<file path="config.mk">
export PLATFORM = asap7
export DESIGN_NAME = amount_manager
export DESIGN_NICKNAME = d
export VERILOG_FILES = /design/src/rtl/amount_manager.sv
export SDC_FILE = /design/constraint.sdc
export NUM_CORES = 1
export LEC_CHECK = 0
export ABC_AREA = 1
export BUFFER_PORTS_ARGS = -buffer_cell BUFx4_ASAP7_75t_R
export CAP_MARGIN = 20
export CORE_ASPECT_RATIO = 0.8
export CORE_MARGIN = 2
export CORE_UTILIZATION = 38
export CORNER = BC
export DETAILED_ROUTE_END_ITERATION = 16
export SYNTH_ARGS = -nofsm -noshare
export SYNTH_HDL_FRONTEND = slang
export SYNTH_SLANG_ARGS = --single-unit
</file>
<file path="constraint.sdc">
# times in ps, capacitances in fF
create_clock -name clk -period 662 [get_ports clk]
set_clock_uncertainty 5 [all_clocks]
set_input_delay 66.2 -clock clk [delete_from_list [all_inputs] [get_ports clk]]
set_output_delay 66.2 -clock clk [all_outputs]
set_load 2 [all_outputs]
</file>
<file path="src/rtl/amount_manager.sv">
// Coin-operated charger money entry and charge-time countdown manager.
// Optional AM_CLEAR_KEY_EN: key code 4'hA in ENTRY clears the entered amount.
module amount_manager #(
  parameter int TICK_CYCLES   = 1000,
  parameter int MAX_MONEY     = 20,
  parameter int SECS_PER_UNIT = 2
) (
  input  logic       clk,
  input  logic       rst_n,
  input  logic       start,
  input  logic       pressed,
  input  logic [3:0] key_value,
  output logic [4:0] all_money,
  output logic [5:0] remaining_time,
  output logic       timing
);

  localparam int TICK_W = (TICK_CYCLES > 1) ? $clog2(TICK_CYCLES) : 1;
  localparam logic [TICK_W-1:0] TICK_LAST = TICK_W'(TICK_CYCLES - 1);

  localparam logic [0:0] ENTRY  = 1'b0;
  localparam logic [0:0] TIMING = 1'b1;

  logic [0:0]        state;
  logic              pressed_d;
  logic              start_d;
  logic              start_pending;
  logic [1:0]        digit_count;
  logic [TICK_W-1:0] tick_cnt;

  logic              key_edge;
  logic              start_edge;
  logic              start_req;
  logic              digit_ok;
  logic              clear_key;
  logic [6:0]        entered;
  logic [4:0]        next_money;

  function automatic logic [5:0] money_to_time(input logic [4:0] m);
    return 6'(32'(m) * SECS_PER_UNIT);
  endfunction

  assign key_edge   = pressed & ~pressed_d;
  assign start_edge = start & ~start_d;
  assign start_req  = start_edge | start_pending;
  assign digit_ok   = key_edge && (key_value <= 4'd9) && (digit_count < 2'd2);

`ifdef AM_CLEAR_KEY_EN
  assign clear_key = key_edge && (key_value == 4'hA);
`else
  assign clear_key = 1'b0;
`endif

  // Second digit shifts the first one up a decade; 99 fits in 7 bits before the cap.
  always_comb begin
    entered    = 7'd0;
    next_money = all_money;
    if (digit_count == 2'd0)
      entered = {3'd0, key_value};
    else
      entered = 7'(all_money) * 7'd10 + {3'd0, key_value};
    if (entered > 7'(MAX_MONEY))
      next_money = 5'(MAX_MONEY);
    else
      next_money = entered[4:0];
  end

  always_ff @(posedge clk or posedge rst_n) begin
    if (rst_n) begin
      state          <= ENTRY;
      pressed_d      <= 1'b0;
      start_d        <= 1'b0;
      start_pending  <= 1'b0;
      digit_count    <= 2'd0;
      tick_cnt       <= '0;
      all_money      <= 5'd0;
      remaining_time <= 6'd0;
    end else begin
      pressed_d     <= pressed;
      start_d       <= start;
      start_pending <= 1'b0;
      if (state == ENTRY) begin
        if (clear_key) begin
          all_money      <= 5'd0;
          remaining_time <= 6'd0;
          digit_count    <= 2'd0;
        end else if (digit_ok) begin
          all_money      <= next_money;
          remaining_time <= money_to_time(next_money);
          digit_count    <= digit_count + 2'd1;
        end
        // A start arriving with a key waits one cycle so it sees the updated amount.
        if (key_edge)
          start_pending <= start_req;
        else if (start_req && (all_money != 5'd0)) begin
          state    <= TIMING;
          tick_cnt <= '0;
        end
      end else begin
        if (tick_cnt == TICK_LAST) begin
          tick_cnt       <= '0;
          remaining_time <= remaining_time - 6'd1;
          if (remaining_time == 6'd1) begin
            state       <= ENTRY;
            all_money   <= 5'd0;
            digit_count <= 2'd0;
          end
        end else begin
          tick_cnt <= tick_cnt + 1'b1;
        end
      end
    end
  end

  assign timing = (state == TIMING);

endmodule

</file>
==> impl_metrics.csv, run 1 <==
group,metric,value,unit
clock_network,clockBufferDepth,2,
routing,drc,0,
global_routing,overflow,0,
clock_network,cts_htree_levels,1,
clock_network,cts_hold_buf,0,
sta,max_freq,3445,MHz
sta,slew_viol_final,0,
sta,setup-tns-final,0,ps
placement,dp_hpwl,388,um
routing,totalWireLength,480,um
floorplan,start_util,40.13,%
final_layout,syn2layout_area_growth,14.50,%
synthesis,syn-cell-area,27.64,um2
power_and_ir_drop,total_power,391.9,uW
critical_path,r2r_slack,372,ps
floorplan,die-area,157.4,um2
clock_network,numCtsBuffers,3,
sta,period_share,43.85,%
routing,antenna_left,0,
clock_network,cts_setup_buffers,0,
critical_path,critPathArrivalTime,311,ps
global_routing,grt_max_degree,28,
power_and_ir_drop,p_sw,173.1,uW
floorplan,dieWidth,13.54,um
worst_hold_path,hp-class,"in -> reg",
synthesis,yosys_warnings,1,
power_and_ir_drop,p_seq_share,31.2,%
critical_path,crit_chain,"NOR2x1 > FAx1 > AND2x2 > OR3x2 > AOI21x1 > INVx1 > NAND2x1 > OAI21x1 > AOI21x1",
floorplan,core,68.89,um2
placement,dp_cells,297,
clock_network,post_cts_resized,0,
power_and_ir_drop,swShare,44.17,%
global_routing,grt_pass1_vias,1611,
critical_path,crit_top_cell,"AOI21x1",
clock_network,cts-root-buf,"BUFx2",
sta,period_minus_slack,290.3,ps
critical_path,cpMaxStageDelayCell,"DFFASRHQNx1",
clock_network,clock_sink_count,27,
routing,first_pass_iters,2,
critical_path,start_kind,"register",
placement,portBuffers,19,
power_and_ir_drop,p_comb_share,61.8,%
power_and_ir_drop,p_clk_share,7.0,%
floorplan,rows,27,
clock_network,cts_tree,"built",
synthesis,synth_cell_types,35,
outcome,outcome,"completed",
critical_path,crit_type,"reg -> reg",
sta,rsz0062_at_grt,"false",
critical_path,critPathRequiredTime,682,ps
floorplan,io_pins,20,
routing,viasPerCell,5.814,
final_layout,final_layout_size_suffix_gt1_share,25.51,%
final_layout,fillers,384,
clock_network,worstSkewPairLatency,40,ps
sta,worst_slew_pin_slew,169.8,ps
synthesis,yosys_most_used_dff,"DFFASRHQNx1",
final_layout,n_antenna_cell,0,
routing,wl_per_cell,1.595,um
final_layout,fin_cells,301,
clock_network,clk_pin_slew,37,ps
critical_path,critical-path-max-stage-delay,73,ps
global_routing,grt_pass1_wl,804,um
floorplan,die_h,11.63,um
synthesis,syn_inst,206,
critical_path,end_kind,"register",
synthesis,synth-seq-area-share,37.03,%
power_and_ir_drop,powerDensity,12380,nW/um2
sta,hold_violations,0,
power_and_ir_drop,ir_drop,0.002762,V
power_and_ir_drop,p_leak,0.01650,uW
synthesis,ys_ff_latch,27,
flow_run,max-cap-violations,0,
sta,finalSetupViolCount,0,
critical_path,cp_max_fo,7,
placement,gp_congestion,0.5099,
synthesis,synthArstFlopShare,100.0,%
routing,drt-initial-drc-count,39,
global_routing,grt_util_all_layers,3.903,%
synthesis,synth_area_per_cell,0.1342,um2
final_layout,final_nets,259,
sta,maxSlewHeadroom,46.93,%
power_and_ir_drop,p_int,218.8,uW
routing,vias,1750,
-- cell type report --
cell class	count	area, um2	share of cell area (%)
inverters	37	1.706	5.389
well taps	54	1.575	4.975
tie cells	27	1.181	3.731
repair buffers	19	1.939	6.126
multi-input cells	133	14.71	46.48
flip-flops and latches	27	10.24	32.34
clock inverters	1	0.08748	0.2764
clock buffers	3	0.2187	0.6909
-- final timing paths --
kind | from | cells past startpoint | to
max in group asynchronous | rst_n | 2 | all_money[1]
min reg2reg | tick_cnt[1] | 1 | tick_cnt[1]
max reg2reg | all_money[2] | 9 | remaining_time[3]
max | all_money[2] | 9 | remaining_time[3]
min in group asynchronous | rst_n | 2 | tick_cnt[2]
min | start | 1 | start_d
-- metal layers --
layer	vias to the layer above	global-route usage [%]	wire, um
M1	696	-	-
M2	988	10.38	241
M3	58	6.575	202
M4	8	1.696	30
M5	0	0.4654	5
M6	0	0	0
M7	-	0	0
-- synthesized netlist by cell type (all sizes together) (3+ instances only) --
cell	number	area, um2
INV	37	1.706
DFFASRHQN	27	10.24
NOR2	27	2.420
NAND2	17	1.662
AOI21	15	1.750
XOR2	11	1.793
AO21	10	0.8748
OA21	10	1.021
AND2	9	0.8456
BUF	8	0.9477
OAI21	8	0.9331
AND3	5	0.4520
AO22	3	0.3937
FA	3	0.6124
OAI22	3	0.4374
-- cells in the final DEF (no fill, tap or decap), types with 2 or more instances in the layout --
cell type	count
AO32x1	2
OR5x1	2
XOR2x1	2
FAx1	3
OAI22x1	3
BUFx2	3
OA21x2	10
INVx1	34
AOI21x1	15
OAI21x1	8
DFFASRHQNx1	27
BUFx4	19
AO21x1	10
AND3x1	4
INVx4	2
TIEHIx1	27
XOR2x2	9
NAND2x1	14
NOR2x1	26
XNOR2x2	2
AO22x1	3
AND2x2	8
NAND2x2	3
AND4x1	2
-- worst max-delay path, delay by kind of cell (launching register included) --
kind	cells	cell delay, ps
simple gates	4	80
flops	1	73
fa+ha+maj	1	69
compound gates	3	39
buf+inv	1	8
-- metrics by stage --
| step | worst slack (ps) | hold slack (ps) | instance area, um2 | utilization [%] |
|---|---|---|---|---|
| 6_report | 371.7 | 21.16 | 31.65 | 45.95 |
| 5_1_grt | 361.7 | 18.55 | 31.65 | 45.95 |
| 4_1_cts | 371.4 | 20.57 | 31.65 | 45.95 |
| 3_5_place_dp | 373.3 | 36.69 | 31.35 | 45.50 |
| 3_3_place_gp | 374.9 | 36.61 | 31.35 | 45.50 |
| 2_1_floorplan | 391.9 | 35.20 | 28.78 | - |
-- power groups by stage --
stage	combinational, uW	sequential (uW)	clock, uW
2_1_floorplan	228	109	0
3_3_place_gp	244	124	0
3_5_place_dp	244	124	0
4_1_cts	244	123	28.2
5_1_grt	255	125	29.7
6_report	242	122	27.5
-- flip-flops by register name, indices dropped and copies added (netlist names) --
name,flops
start_pending,1
digit_count,2
tick_cnt,10
timing,1
remaining_time,6
all_money,5
start_d,1
pressed_d,1
-- cell families after synthesis --
family / share of synthesized area, %
flip-flops: 37.03
adder cells (fa/ha/maj): 2.215
AND/OR/NAND/NOR: 22.31
buffers and inverters: 9.599
AO/OA/AOI/OAI: 21.04
other: 0.1582
XOR/XNOR: 7.648
(Power assumes the default switching activity.)
==> run 2, diff against run 1 <==
clock period = 292 ps   (was 662 ps; I/O delays follow)
==> run 2 against run 1 <==
Against the previous run:
- clock power up 130%
- sequential power up 120%
- largest cell class unchanged
- largest power group unchanged
- die area unchanged
- routed wire length up 2.3%
- cell count up 2.7%
- total power up 130%
==> impl_metrics.csv, run 2 (same netlist as run 1, synthesis figures left out) <==
group,metric,value,unit
power_and_ir_drop,p_sw,397.9,uW
final_layout,n_antenna_cell,0,
floorplan,io_pins,20,
critical_path,critical-path-max-stage-delay,48,ps
routing,wl_per_cell,1.589,um
final_layout,fillers,379,
floorplan,die_h,11.63,um
sta,slew_viol_final,0,
power_and_ir_drop,p_seq_share,29.6,%
clock_network,clock_sink_count,27,
power_and_ir_drop,p_int,506.4,uW
clock_network,clockBufferDepth,2,
final_layout,max_flop_register,"tick_cnt",
critical_path,cp_max_fo,4,
outcome,outcome,"completed",
clock_network,cts-root-buf,"BUFx2",
global_routing,grt_max_degree,28,
global_routing,grt_pass1_vias,1700,
critical_path,critPathArrivalTime,288,ps
sta,period_minus_slack,266.2,ps
floorplan,rows,27,
sta,max_freq,3757,MHz
power_and_ir_drop,p_leak,0.01702,uW
power_and_ir_drop,swShare,44.00,%
critical_path,cpLargestDelayFamily,"compound AO/OA/AOI/OAI gates",
global_routing,grt_util_all_layers,3.907,%
final_layout,largest_register_ffs,10,
routing,first_pass_iters,2,
sta,hold_violations,0,
final_layout,largestRegisters,"tick_cnt: 10 flops, remaining_time: 6 flops, all_money: 5 flops",
worst_hold_path,hp-class,"in -> reg",
routing,drt-initial-drc-count,36,
critical_path,end_kind,"register",
power_and_ir_drop,p_comb_share,63.4,%
critical_path,cp_num_buf_inv,3,
routing,vias,1773,
routing,antenna_left,0,
critical_path,crit_chain,"INVx1 > FAx1 > INVx1 > FAx1 > NOR2x1 > AO21x1 > INVx1 > AOI21x1 > AOI211x1 > NAND2x1 > AOI21x1",
final_layout,post-route-util,46.88,%
floorplan,die-area,157.4,um2
final_layout,final_layout_size_suffix_gt1_share,27.84,%
clock_network,clk_pin_slew,35,ps
routing,viasPerCell,5.738,
power_and_ir_drop,p_clk_share,7.0,%
clock_network,cts_htree_levels,1,
sta,finalSetupViolCount,0,
final_layout,final_common_cell,"INVx1",
critical_path,start_kind,"register",
power_and_ir_drop,powerDensity,28000,nW/um2
critical_path,critPathRequiredTime,314,ps
clock_network,cts_tree,"built",
routing,totalWireLength,491,um
final_layout,layout_common_cells,"34 x INVx1, 27 x DFFASRHQNx1, 27 x TIEHIx1, 26 x NOR2x1, 19 x BUFx4",
placement,dp_hpwl,397.4,um
global_routing,grt_pass1_wl,812,um
floorplan,core,68.89,um2
floorplan,start_util,40.13,%
final_layout,syn2layout_area_growth,16.82,%
placement,portBuffers,19,
flow_run,max-cap-violations,0,
sta,maxSlewHeadroom,46.95,%
critical_path,crit_type,"reg -> reg",
critical_path,crit_top_cell,"INVx1",
global_routing,overflow,0,
sta,setup-tns-final,0,ps
sta,period_share,91.15,%
placement,gp_congestion,0.5118,
sta,rsz0062_at_grt,"false",
final_layout,final_nets,267,
clock_network,numCtsBuffers,3,
sta,worst_slew_pin_slew,169.8,ps
routing,drc,0,
floorplan,dieWidth,13.54,um
clock_network,worstSkewPairLatency,40,ps
critical_path,cpMaxStageDelayCell,"DFFASRHQNx1",
power_and_ir_drop,ir_drop,0.007082,V
## run 2: area by class of cell
class                   instances  area (um2)  share of cell area, %
multi-input cells             133       14.71                  45.55
repair buffers                 27       2.581                  7.991
clock inverters                 1     0.08748                 0.2709
clock buffers                   3      0.2187                 0.6772
well taps                      54       1.575                  4.876
inverters                      37       1.706                  5.282
flip-flops and latches         27       10.24                  31.69
tie cells                      27       1.181                  3.657
## run 2: per-layer routing
metal	track usage, %	vias up	routed length, um
M5	0.3878	0	5
M1	-	713	-
M2	9.730	987	232
M6	0	0	0
M7	0	-	0
M4	2.000	10	39
M3	6.958	63	213
## run 2: power groups by stage
stage | sequential (uW) | clock [uW] | combinational, uW
6_report | 268 | 63.1 | 573
5_1_grt | 272 | 68.3 | 603
4_1_cts | 268 | 64.6 | 578
3_5_place_dp | 272 | 0 | 575
3_3_place_gp | 272 | 0 | 575
2_1_floorplan | 247 | 0 | 517
## run 2: what timing repair did
item | in CTS | in global routing
setup buffers | 0 | 0
endpoints found under the setup margin | 0 | 0
hold buffers | 4 | 0
hold endpoints to repair | 2 | 0
gates resized for setup | 0 | 0
## run 2: stage by stage
step	std cells	hold slack, ps	total power (uW)	instance area [um2]	setup slack (ps)
detailed placement	301	31.22	846.6	31.70	30.30
global route	309	5.065	943.5	32.29	12.00
floorplan	232	14.23	764.7	28.78	21.87
global placement	301	31.25	846.5	31.70	32.79
CTS	309	6.274	910.3	32.29	25.18
finish	309	6.855	904.3	32.29	25.84
## run 2: final timing paths
path | from | to | slack (ps) | depth (start not counted)
setup reg to reg | all_money[1] | all_money[3] | 26 | 11
min in group asynchronous | rst_n | tick_cnt[2] | 26 | 2
hold / removal | key_value[0] | remaining_time[1] | 7 | 3
hold reg to reg | tick_cnt[1] | tick_cnt[1] | 38 | 1
setup / recovery | all_money[1] | all_money[3] | 26 | 11
max in group asynchronous | rst_n | all_money[3] | 224 | 2
## run 2: tightest hold or removal path: cells and delay by family
family | cells | cell delay, ps
AO/OA/AOI/OAI | 1 | 8
buffers and inverters | 1 | 17
AND/OR/NAND/NOR | 1 | 12
